$ cat src/rtl/gif_frame_player.sv
// Playback sequencer: streams each stored frame from the GIF ROM into the back framebuffer bank,
// requests a bank swap, then holds the frame for FRAME_TICKS clocks before loading the next one.
module gif_frame_player #(
  parameter int unsigned FRAME_W     = 32,
  parameter int unsigned FRAME_H     = 32,
  parameter int unsigned NUM_FRAMES  = 60,
  parameter int unsigned FRAME_TICKS = 5_000_000,
  parameter int unsigned PIX_W       = 10
) (
  input  logic             clk,
  input  logic             rst,
  input  logic             enable,
  output logic [15:0]      rom_addr,
  input  logic [7:0]       rom_data,
  output logic             fb_we,
  output logic [PIX_W-1:0] fb_addr,
  output logic [2:0]       fb_data,
  output logic             fb_bank,
  output logic             swap_req,
  input  logic             swap_ack,
  output logic [5:0]       frame_idx,
  output logic             busy
);

  localparam int unsigned NPix  = FRAME_W * FRAME_H;
  localparam int unsigned HoldW = (FRAME_TICKS > 1) ? $clog2(FRAME_TICKS) : 1;

  localparam logic [PIX_W-1:0] LastPix   = PIX_W'(NPix - 1);
  localparam logic [15:0]      FrameSize = 16'(NPix);
  localparam logic [5:0]       LastFrame = 6'(NUM_FRAMES - 1);
  localparam logic [HoldW-1:0] HoldLoad  = HoldW'(FRAME_TICKS - 1);

  typedef enum logic [2:0] {
    StIdle, StCopy, StFlush0, StFlush1, StSwapWait, StHold
  } state_e;

  state_e           state_q, state_d;
  logic [PIX_W-1:0] pix_q, pix_d;
  logic [HoldW-1:0] hold_q, hold_d;
  logic [15:0]      frame_base_q, frame_base_d;
  logic [5:0]       frame_idx_q, frame_idx_d;
  logic [15:0]      rom_addr_q, rom_addr_d;
  logic             fb_bank_q, fb_bank_d;

  logic             s1_valid_q;
  logic [PIX_W-1:0] s1_pix_q;
  logic             fb_we_q;
  logic [PIX_W-1:0] fb_addr_q;
  logic [2:0]       fb_data_q;
  logic             swap_req_q;
  logic             busy_q;

  // Only the RGB bits of each ROM byte carry pixel data.
  logic unused_rom_bits;
  assign unused_rom_bits = ^rom_data[7:3];

  always_comb begin
    state_d      = state_q;
    pix_d        = pix_q;
    hold_d       = hold_q;
    frame_base_d = frame_base_q;
    frame_idx_d  = frame_idx_q;
    rom_addr_d   = rom_addr_q;
    fb_bank_d    = fb_bank_q;

    case (state_q)
      StIdle: begin
        if (enable) begin
          state_d    = StCopy;
          pix_d      = '0;
          rom_addr_d = frame_base_q;
        end
      end
      StCopy: begin
        if (pix_q == LastPix) begin
          state_d = StFlush0;
        end else begin
          pix_d      = pix_q + PIX_W'(1);
          rom_addr_d = rom_addr_q + 16'd1;
        end
      end
      StFlush0: state_d = StFlush1;
      StFlush1: state_d = StSwapWait;
      StSwapWait: begin
        if (swap_ack) begin
          state_d   = StHold;
          fb_bank_d = ~fb_bank_q;
          hold_d    = HoldLoad;
        end
      end
      StHold: begin
        if (hold_q == '0) begin
          if (frame_idx_q == LastFrame) begin
            frame_idx_d  = '0;
            frame_base_d = '0;
          end else begin
            frame_idx_d  = frame_idx_q + 6'd1;
            frame_base_d = frame_base_q + FrameSize;
          end
          if (enable) begin
            state_d    = StCopy;
            pix_d      = '0;
            rom_addr_d = frame_base_d;
          end else begin
            state_d = StIdle;
          end
        end else begin
          hold_d = hold_q - HoldW'(1);
        end
      end
      default: state_d = StIdle;
    endcase
  end

  always_ff @(posedge clk) begin
    if (rst) begin
      state_q      <= StIdle;
      pix_q        <= '0;
      hold_q       <= '0;
      frame_base_q <= '0;
      frame_idx_q  <= '0;
      rom_addr_q   <= '0;
      fb_bank_q    <= 1'b0;
      s1_valid_q   <= 1'b0;
      s1_pix_q     <= '0;
      fb_we_q      <= 1'b0;
      fb_addr_q    <= '0;
      fb_data_q    <= '0;
      swap_req_q   <= 1'b0;
      busy_q       <= 1'b0;
    end else begin
      state_q      <= state_d;
      pix_q        <= pix_d;
      hold_q       <= hold_d;
      frame_base_q <= frame_base_d;
      frame_idx_q  <= frame_idx_d;
      rom_addr_q   <= rom_addr_d;
      fb_bank_q    <= fb_bank_d;
      // Stage 1 tags the address presented this cycle; stage 2 pairs it with the ROM reply.
      s1_valid_q   <= (state_q == StCopy);
      s1_pix_q     <= pix_q;
      fb_we_q      <= s1_valid_q;
      if (s1_valid_q) begin
        fb_addr_q <= s1_pix_q;
        fb_data_q <= rom_data[2:0];
      end
      swap_req_q   <= (state_d == StSwapWait);
      busy_q       <= (state_d != StIdle);
    end
  end

  assign rom_addr  = rom_addr_q;
  assign fb_we     = fb_we_q;
  assign fb_addr   = fb_addr_q;
  assign fb_data   = fb_data_q;
  assign fb_bank   = fb_bank_q;
  assign swap_req  = swap_req_q;
  assign frame_idx = frame_idx_q;
  assign busy      = busy_q;

endmodule

$ cat config.mk
export PLATFORM = asap7
export DESIGN_NAME = gif_frame_player
export DESIGN_NICKNAME = d
export VERILOG_FILES = /design/src/rtl/gif_frame_player.sv
export SDC_FILE = /design/constraint.sdc
export NUM_CORES = 1
export LEC_CHECK = 0
export BUFFER_PORTS_ARGS = -buffer_cell BUFx2_ASAP7_75t_R
export CAP_MARGIN = 10
export CORE_MARGIN = 2
export CORE_UTILIZATION = 64
export CORNER = TC
export CTS_CLUSTER_DIAMETER = 5
export CTS_CLUSTER_SIZE = 28
export DETAILED_ROUTE_END_ITERATION = 7
export PLACE_DENSITY = 0.86
export SYNTH_ARGS = -nofsm -noshare
export SYNTH_HDL_FRONTEND = slang
export SYNTH_SLANG_ARGS = --single-unit
export TNS_END_PERCENT = 20
$ cat constraint.sdc
# times in ps, capacitances in fF
create_clock -name clk -period 778 [get_ports clk]
set_clock_uncertainty 20 [all_clocks]
set_input_delay 77.8 -clock clk [delete_from_list [all_inputs] [get_ports clk]]
set_output_delay 77.8 -clock clk [all_outputs]
set_load 1 [all_outputs]
==> impl_metrics.py, run 1 <==
metrics = {
    "logic_synthesis": {
        "synth_nets": 601,
        "synth-compound-area-share": 0.230,
        "yosys.area_share.xor_xnor": 0.0368,
        "synth.cell_area_um2": 74.2,
        "syn_avg_cell_area_um2": 0.126,
        "ys_types": 35,
        "synth_warnings": 1,
        "synthAdderAreaFrac": 0.00177,
        "synth-seq-area-share": 0.401,
        "ys_ff_latch": 102,
        "synthSimpleGateAreaFrac": 0.240,
        "netlist_instances": 589,
        "synth_comb_area_leader": "simple AND/OR/NAND/NOR gates",
    },
    "cts": {
        "htree_num_levels": 3,
        "cts_buffer_depth": 2,
        "postCtsHoldBufs": 0,
        "cts.sinks": 102,
        "path_clk_slew_ps": 34,
        "insertion_delay_ps": 69,
        "cts_tree": "done",
        "cts_root_buf": "BUFx4",
        "cts_resized": 0,
        "cts_setup_buffers": 0,
        "cts_buffers": 9,
    },
    "floorplan": {
        "core_um2": 113,
        "fp.dieW_um": 14.8,
        "start_util": 0.659,
        "die-area_um2": 218,
        "ioPinCount": 51,
        "die_h_um": 14.8,
        "num_rows": 39,
    },
    "drt": {
        "drt_iter0_drc": 210,
        "viasPerCell": 7.47,
        "m4_length_um": 128,
        "routed_wl_um": 1340,
        "drtPass1Iterations": 4,
        "drc": 0,
        "ant_nets": 0,
        "drt-m2-wl_um": 491,
        "vias": 5189,
        "wl_m3_um": 687,
        "wl_per_cell_um": 1.93,
    },
    "pwr": {
        "power_w": 0.000283,
        "power.leakage_nw": 76.5,
        "p_per_area_nw_per_um2": 3570,
        "peakVddDrop_mv": 1.84,
    },
    "final_layout": {
        "syn2layout_area_growth_pct": 6.78,
        "layout_common_cells": "DFFHQNx1 (102), INVx1 (85), BUFx2 (45)",
        "finish.instance_area_um2": 79.2,
        "n_antenna_cell": 0,
        "mostFrequentLayoutCell": "DFFHQNx1",
        "nets": 624,
        "utilization": 0.703,
        "drive_gt1_frac": 0.295,
    },
    "setup_path": {
        "rr_worst_depth": 6,
        "worstSetupPathType": "reg2reg",
        "critPathMaxStageDelay_ps": 97,
        "crit_slowest_cell": "DFFHQNx1",
        "crit_required_ps": 824,
        "rrSetupSlack_ps": 311,
        "cp.arrival_ps": 513,
        "cp-start-kind": "flip-flop",
        "crit_chain": "INVx1, OR3x1, AO21x2, NAND2x1, NOR3x1, AND2x2",
        "r2r-end": "swap_req",
        "r2r-start": "state_q[1]",
        "cp_max_fo": 24,
        "critPathCaptureType": "flip-flop",
    },
    "placement": {
        "dpl_cell_area_um2": 77.0,
        "hpwl_um": 964,
        "place.gp.congestion": 0.563,
        "dp_slack_ps": 321,
        "numPortBuffers": 45,
    },
    "global_routing": {
        "grt_pass1_wl_um": 2190,
        "overflow": 0,
        "grt_max_degree": 37,
        "grt_usage": 0.0755,
        "grt_pass1_vias": 4732,
    },
    "hold_path": {
        "hp-class": "in2reg",
        "min_to": "fb_data[2]",
        "min_from": "rom_data[2]",
        "worstHoldPathCells": 2,
    },
    "sta": {
        "setup_viol": 0,
        "fin_ws_ps": 311,
        "fmax_mhz": 2140,
        "worst_pin_slew_ps": 212,
        "rsz0062_at_grt": "no",
        "slew_headroom": 0.336,
        "slew_violations": 0,
        "setup_tns_ps": 0,
        "hold_violations": 0,
        "fin_crit_ps": 467,
        "period_share": 0.601,
    },
    "status": {
        "status": "complete, no violations",
    },
    "job": {
        "maxCapViolations": 0,
    },
}
## metal layers
metal / vias to the layer above / part of all wire / GRT usage
M7: - / 0 / 0
M2: 2775 / 0.37 / 0.165
M5: 0 / 0.026 / 0.0217
M3: 305 / 0.51 / 0.160
M4: 41 / 0.095 / 0.0186
M6: 0 / 0 / 0
M1: 2068 / - / -
## worst max-delay path: cells and delay by family, from the launching register on
kind | cells | cell delay (ps)
DFF | 1 | 97
buffers and inverters | 1 | 43
and+or+nand+nor | 4 | 224
AOI/OAI and AO/OA | 1 | 74
## kinds of logic after synthesis
| group | count (synthesis) |
|---|---|
| simple gates | 192 |
| flops | 102 |
| compound gates | 157 |
| xor+xnor | 17 |
| fa+ha+maj | 1 |
| buf+inv | 120 |
## sequential cells by signal, summed over array words and instances (netlist names)
signal / cells
frame_idx: 6
pix_q: 10
fb_we: 1
rom_addr: 16
hold_q: 23
fb_addr: 10
s1_pix_q: 10
s1_valid_q: 1
fb_bank: 1
frame_base_q: 16
state_q: 3
fb_data: 3
busy: 1
swap_req: 1
## cell usage after synthesis (all sizes together)
cell / count / area (µm²)
XOR2: 1 / 0.160
AOI21: 18 / 2.10
NAND2: 32 / 2.86
AO21: 41 / 3.62
AND5: 3 / 0.350
NOR3: 1 / 0.160
AND2: 25 / 2.25
OA211: 34 / 3.97
AND4: 21 / 2.14
OA22: 2 / 0.292
NAND3: 1 / 0.160
AOI211: 4 / 0.700
AO32: 11 / 1.28
OA21: 32 / 3.27
AO22: 1 / 0.131
NOR2: 40 / 3.50
BUF: 35 / 2.95
OA33: 1 / 0.146
OR2: 3 / 0.262
DFFHQN: 102 / 29.7
AND3: 25 / 2.19
AO221: 2 / 0.292
XNOR2: 16 / 2.57
OAI21: 11 / 1.28
OR3: 21 / 1.84
OR4: 15 / 1.55
MAJ: 1 / 0.131
INV: 85 / 3.72
OR5: 5 / 0.583
## stage by stage
step | instances | hold WS, ps
after detailed placement | 679 | 34.5
final | 695 | 17.6
after CTS | 695 | 16.0
after global routing | 695 | 12.9
after global placement | 679 | 34.8
after floorplan | 589 | 33.1
## worst max path at each step
stage / from / end / slack [ps] / depth (start not counted)
2_1_floorplan: pix_q[1] / rom_addr[8] / 420 / 9
3_3_place_gp: state_q[1] / hold_q[19] / 328 / 6
3_5_place_dp: state_q[1] / hold_q[1] / 321 / 6
4_1_cts: state_q[1] / swap_req / 320 / 6
5_1_grt: state_q[1] / busy / 299 / 6
6_report: state_q[1] / swap_req / 311 / 6
## power breakdown
group / switching, W / internal [W] / total, W / leakage, nW
logic: 0.0000130 / 0.0000107 / 0.0000238 / 51.4
clock network: 0.0000573 / 0.0000407 / 0.0000980 / 2.66
registers: 0.00000334 / 0.000158 / 0.000161 / 22.4
total: 0.0000736 / 0.000209 / 0.000283 / 76.5
## final cells by class
class	instances	area, µm²
multi-input combinational	367	37.8
fill	601	33.4
sequential	102	29.7
inverter	85	3.72
timing repair buffer	47	3.46
tap	78	2.27
clock buffer	11	1.47
clock inverter	5	0.773
(Power assumes the default switching activity.)
==> inputs of run 2 (changes only) <==
--- a/config.mk
+++ b/config.mk
@@ -8,12 +8,12 @@
 export BUFFER_PORTS_ARGS = -buffer_cell BUFx2_ASAP7_75t_R
 export CAP_MARGIN = 10
 export CORE_MARGIN = 2
-export CORE_UTILIZATION = 64
+export CORE_UTILIZATION = 60
 export CORNER = TC
 export CTS_CLUSTER_DIAMETER = 5
 export CTS_CLUSTER_SIZE = 28
 export DETAILED_ROUTE_END_ITERATION = 7
-export PLACE_DENSITY = 0.86
+export PLACE_DENSITY = 0.82
 export SYNTH_ARGS = -nofsm -noshare
 export SYNTH_HDL_FRONTEND = slang
 export SYNTH_SLANG_ARGS = --single-unit
==> constraint.sdc (replaced) <==
# times in ps, capacitances in fF
create_clock -name clk -period 445 [get_ports clk]
set_clock_uncertainty 20 [all_clocks]
set_input_delay 44.5 -clock clk [delete_from_list [all_inputs] [get_ports clk]]
set_output_delay 44.5 -clock clk [all_outputs]
set_load 1 [all_outputs]
==> run 2 against run 1 <==
Effect of this change:
- wire length is 3.1% higher
- die area is 4.8% higher
- non-clock buffer count is 17 higher
- largest power group unchanged
- global-route usage is 0.24 points lower
- combinational power is 89% higher
- sequential share of layout area is 0.67 points lower
- core utilization is 2.6 points lower
- power is 80% higher
- critical path depth is 1 lower
- sequential power is 75% higher
==> impl_metrics.py, run 2 (same netlist as run 1, synthesis figures left out) <==
metrics = {
    "drt": {
        "drt-m2-wl_um": 527,
        "vias": 5275,
        "wl_per_cell_um": 1.94,
        "wl_m3_um": 699,
        "viasPerCell": 7.39,
        "ant_nets": 0,
        "routed_wl_um": 1380,
        "m4_length_um": 127,
        "drt_iter0_drc": 132,
        "drc": 0,
        "drtPass1Iterations": 4,
    },
    "floorplan": {
        "fp.dieW_um": 15.1,
        "ioPinCount": 51,
        "die_h_um": 15.1,
        "start_util": 0.623,
        "core_um2": 119,
        "num_rows": 40,
        "die-area_um2": 229,
    },
    "cts": {
        "cts_setup_buffers": 0,
        "insertion_delay_ps": 67,
        "htree_num_levels": 3,
        "cts_resized": 0,
        "cts_tree": "done",
        "cts.sinks": 102,
        "cts_root_buf": "BUFx4",
        "cts_buffer_depth": 2,
        "path_clk_slew_ps": 30,
        "cts_buffers": 9,
    },
    "hold_path": {
        "worstHoldPathCells": 4,
        "hp-class": "in2reg",
    },
    "final_layout": {
        "nets": 641,
        "regMostFlops": "hold_q",
        "layoutNonFillerInstCount": 714,
        "utilization": 0.678,
        "fill_cells": 606,
        "mostFrequentLayoutCell": "DFFHQNx1",
        "largest_register_ffs": 23,
        "layout_common_cells": "DFFHQNx1 (102), INVx1 (85), BUFx2 (53)",
        "syn2layout_area_growth_pct": 8.71,
        "finish.instance_area_um2": 80.6,
        "drive_gt1_frac": 0.314,
        "n_antenna_cell": 0,
    },
    "sta": {
        "worst_pin_slew_ps": 211,
        "rsz0062_at_grt": "no",
        "setup_tns_ps": 0,
        "period_share": 0.877,
        "setup_viol": 0,
        "hold_violations": 0,
        "slew_violations": 0,
        "fin_crit_ps": 390,
        "fmax_mhz": 2560,
        "slew_headroom": 0.339,
    },
    "pwr": {
        "peakVddDrop_mv": 4.52,
        "p_per_area_nw_per_um2": 6310,
        "power.leakage_nw": 78.9,
        "swShare": 0.237,
        "p_sw_w": 0.000120,
        "cell_internal_pwr_w": 0.000388,
        "pwr-share-seq": 0.552,
        "power_w": 0.000509,
        "p_clk_frac": 0.360,
        "p_comb_frac": 0.089,
    },
    "placement": {
        "dpl_cell_area_um2": 77.9,
        "place.gp.congestion": 0.555,
        "numPortBuffers": 45,
        "post-place-cells": 691,
        "hpwl_um": 978,
    },
    "global_routing": {
        "grt_max_degree": 28,
        "grt_pass1_wl_um": 2250,
        "overflow": 0,
        "grt_usage": 0.0730,
        "grt_pass1_vias": 4778,
    },
    "status": {
        "status": "complete, no violations",
    },
    "setup_path": {
        "cp.arrival_ps": 425,
        "cp-start-kind": "flip-flop",
        "worstSetupPathType": "reg2reg",
        "rr_worst_depth": 5,
        "crit_required_ps": 480,
        "cp_max_fo": 14,
        "critPathCaptureType": "flip-flop",
    },
    "job": {
        "maxCapViolations": 0,
    },
}
run 2: changes by cell type in the layout (fill, tap and decap cells not counted):
cell / before / now
BUFx3: 2 / 12
BUFx10: 0 / 3
BUFx2: 45 / 53
BUFx4f: 1 / 0
INVx5: 1 / 0
INVx6: 3 / 1
CKINVDCx5p33: 1 / 0
INVx3: 0 / 1
run 2: repair_timing:
item,4_1_cts,5_1_grt
hold buffers,4,3
setup endpoints to repair,0,0
endpoints found under the hold margin,5,3
run 2: layer usage:
metal	up-vias	track usage	part of all wire
M7	-	0	0
M1	2102	-	-
M2	2842	0.165	0.38
M4	44	0.0197	0.092
M5	0	0.0191	0.021
M6	0	0	0
M3	287	0.149	0.51
run 2: worst max-delay path: stages, from the launching register on:
cell	delay (ps)
DFFHQNx1	88
OR3x1	70
AO21x2	62
NAND2x1	71
OA21x2	37
OA211x2	25
run 2: final cells by class:
type,instances,area (µm²),area share
Sequential cell,102,29.7,0.369
Clock inverter,2,0.190,0.00235
Inverter,85,3.72,0.0461
Timing Repair Buffer,64,4.84,0.0600
Multi-Input combinational cell,367,37.8,0.468
Tap cell,80,2.33,0.0289
Clock buffer,14,2.04,0.0253
run 2: path summary, 6_finish.rpt:
path | start | end | slack, ps
worst max-delay path | state_q[2] | hold_q[1] | 55
worst min register to register | frame_base_q[8] | frame_base_q[8] | 34
worst max register to register | state_q[2] | hold_q[1] | 55
worst min-delay path | swap_ack | hold_q[22] | 8
run 2: through the flow:
step	worst slack, ps	hold WS (ps)
6_report	54.9	7.77
5_1_grt	46.1	7.08
4_1_cts	61.0	0.763
3_5_place_dp	63.2	34.3
3_3_place_gp	65.0	34.6
2_1_floorplan	87.3	33.1
run 2: power by group through the flow:
stage,Sequential (W),Clock (W),Combinational (W)
3_3_place_gp,0.000292,0,0.0000437
5_1_grt,0.000281,0.000193,0.0000477
6_report,0.000281,0.000183,0.0000451
4_1_cts,0.000281,0.000184,0.0000450
2_1_floorplan,0.000291,0,0.0000387
3_5_place_dp,0.000293,0,0.0000442
==> inputs of run 3 (changes only) <==
--- a/config.mk
+++ b/config.mk
@@ -8,12 +8,13 @@
 export BUFFER_PORTS_ARGS = -buffer_cell BUFx2_ASAP7_75t_R
 export CAP_MARGIN = 10
 export CORE_MARGIN = 2
-export CORE_UTILIZATION = 60
+export CORE_UTILIZATION = 45
 export CORNER = TC
+export CTS_BUF_LIST = BUFx8_ASAP7_75t_R
 export CTS_CLUSTER_DIAMETER = 5
 export CTS_CLUSTER_SIZE = 28
 export DETAILED_ROUTE_END_ITERATION = 7
-export PLACE_DENSITY = 0.82
+export SLEW_MARGIN = 20
 export SYNTH_ARGS = -nofsm -noshare
 export SYNTH_HDL_FRONTEND = slang
 export SYNTH_SLANG_ARGS = --single-unit
==> run 3 against run 2 <==
Effect of this change:
- global-route usage is 1.3 points lower
- die area is 24% higher
- final cell count is 1.1% higher
- critical path type unchanged
- sequential share of layout area is 0.15 points lower
- sequential cell count stayed put
- worst setup slack better by 6.8 ps
- non-clock buffer count is 4 lower
- power is 0.10% lower
==> impl_metrics.py, run 3 (same netlist as run 1, synthesis figures left out) <==
metrics = {
    "drt": {
        "ant_nets": 0,
        "drt-m2-wl_um": 603,
        "vias": 5153,
        "drc": 0,
        "routed_wl_um": 1410,
        "routed.top_layer": "M5",
        "viasPerCell": 7.14,
        "wl_m3_um": 686,
        "m4_length_um": 103,
        "drtPass1Iterations": 4,
        "drt_iter0_drc": 133,
        "wl_per_cell_um": 1.95,
    },
    "floorplan": {
        "core_um2": 158,
        "die_h_um": 16.8,
        "die-area_um2": 284,
        "num_rows": 46,
        "fp.dieW_um": 16.8,
        "ioPinCount": 51,
        "start_util": 0.469,
    },
    "sta": {
        "setup_tns_ps": 0,
        "rsz0062_at_grt": "no",
        "fin_crit_ps": 383,
        "period_share": 0.861,
        "hold_violations": 0,
        "worst_pin_slew_ps": 218,
        "setup_viol": 0,
        "slew_violations": 0,
        "slew_headroom": 0.318,
        "fmax_mhz": 2610,
    },
    "hold_path": {
        "hp-class": "in2reg",
    },
    "placement": {
        "place.gp.congestion": 0.539,
        "hpwl_um": 987,
        "numPortBuffers": 45,
    },
    "setup_path": {
        "cp.arrival_ps": 408,
        "worstSetupPathType": "reg2reg",
        "cp_max_fo": 18,
        "cp-start-kind": "flip-flop",
        "rrSetupSlack_ps": 62,
        "crit_required_ps": 470,
        "critPathCaptureType": "flip-flop",
    },
    "final_layout": {
        "n_antenna_cell": 0,
        "largest_register_ffs": 23,
        "nets": 637,
        "fill_cells": 839,
        "drive_gt1_frac": 0.310,
        "mostFrequentLayoutCell": "DFFHQNx1",
        "syn2layout_area_growth_pct": 9.14,
        "utilization": 0.511,
        "layout_common_cells": "DFFHQNx1 (102), INVx1 (85), BUFx2 (48)",
        "regMostFlops": "hold_q",
    },
    "cts": {
        "cts_root_buf": "BUFx8",
        "cts.sinks": 102,
        "cts_buffer_depth": 2,
        "cts_buffers": 9,
        "cts_resized": 0,
        "insertion_delay_ps": 57,
        "path_clk_slew_ps": 20,
        "htree_num_levels": 3,
        "cts_tree": "done",
    },
    "global_routing": {
        "grt_pass1_vias": 4677,
        "grt_max_degree": 36,
        "overflow": 0,
        "grt_pass1_wl_um": 2290,
        "grt_usage": 0.0604,
    },
    "job": {
        "maxCapViolations": 0,
    },
    "status": {
        "status": "complete, no violations",
    },
    "pwr": {
        "p_per_area_nw_per_um2": 6280,
        "peakVddDrop_mv": 2.75,
        "power.leakage_nw": 78.8,
    },
}
[run 3: changes by cell type in the layout (fill, tap and decap cells not counted), sizes merged]
cell and delta:
BUF -9, CKINVDC +1, INV +4
[run 3: path summary, 6_finish.rpt]
kind | to | depth (start not counted) | start
setup / recovery | rom_addr[1] | 6 | pix_q[2]
hold / removal | fb_data[1] | 3 | rom_data[1]
setup reg to reg | rom_addr[1] | 6 | pix_q[2]
hold reg to reg | frame_base_q[3] | 1 | frame_base_q[3]
[run 3: timing repair]
action,CTS,global route
hold endpoints to repair,3,0
hold buffers,3,0
setup buffers,0,0
[run 3: critical path, cell delays in order (launching register included)]
cell and delay (ps):
DFFHQNx1 67, OR4x1 54, OR4x2 61, OA211x2 54, NAND2x2 49, AO221x1 35
OA211x2 27
[run 3: metrics by stage]
| step | total power [W] | std cells | cell area [µm²] | hold slack, ps | worst slack (ps) |
|---|---|---|---|---|---|
| 3_5_place_dp | 0.000337 | 703 | 78.2 | 34.5 | 58.6 |
| 5_1_grt | 0.000522 | 722 | 80.9 | 11.7 | 51.1 |
| 6_report | 0.000508 | 722 | 80.9 | 15.8 | 61.7 |
| 4_1_cts | 0.000512 | 722 | 80.9 | 13.9 | 61.7 |
| 2_1_floorplan | 0.000329 | 589 | 74.2 | 33.1 | 87.3 |
| 3_3_place_gp | 0.000337 | 703 | 78.2 | 34.9 | 62.3 |
[run 3: report_power, final]
group / leakage (nW) / switching (W) / internal, W
logic: 53.3 / 0.0000240 / 0.0000199
registers: 22.4 / 0.00000524 / 0.000277
clock network: 3.02 / 0.000104 / 0.0000787
total: 78.8 / 0.000133 / 0.000375
[run 3: layer usage]
metal  vias up  track usage
M1        2094            -
M2        2814        0.143
M3         220        0.118
M4          25       0.0217
M5           0      0.00983
M6           0            0
M7           -            0
[run 3: layout make-up]
cell class                      instances  area [µm²]  share of cell area
Inverter                               85        3.72              0.0459
Clock buffer                            9        1.57              0.0195
Multi-Input combinational cell        367        37.8               0.466
Clock inverter                          7       0.919              0.0113
Tap cell                               92        2.68              0.0331
Timing Repair Buffer                   60        4.55              0.0562
Sequential cell                       102        29.7               0.367
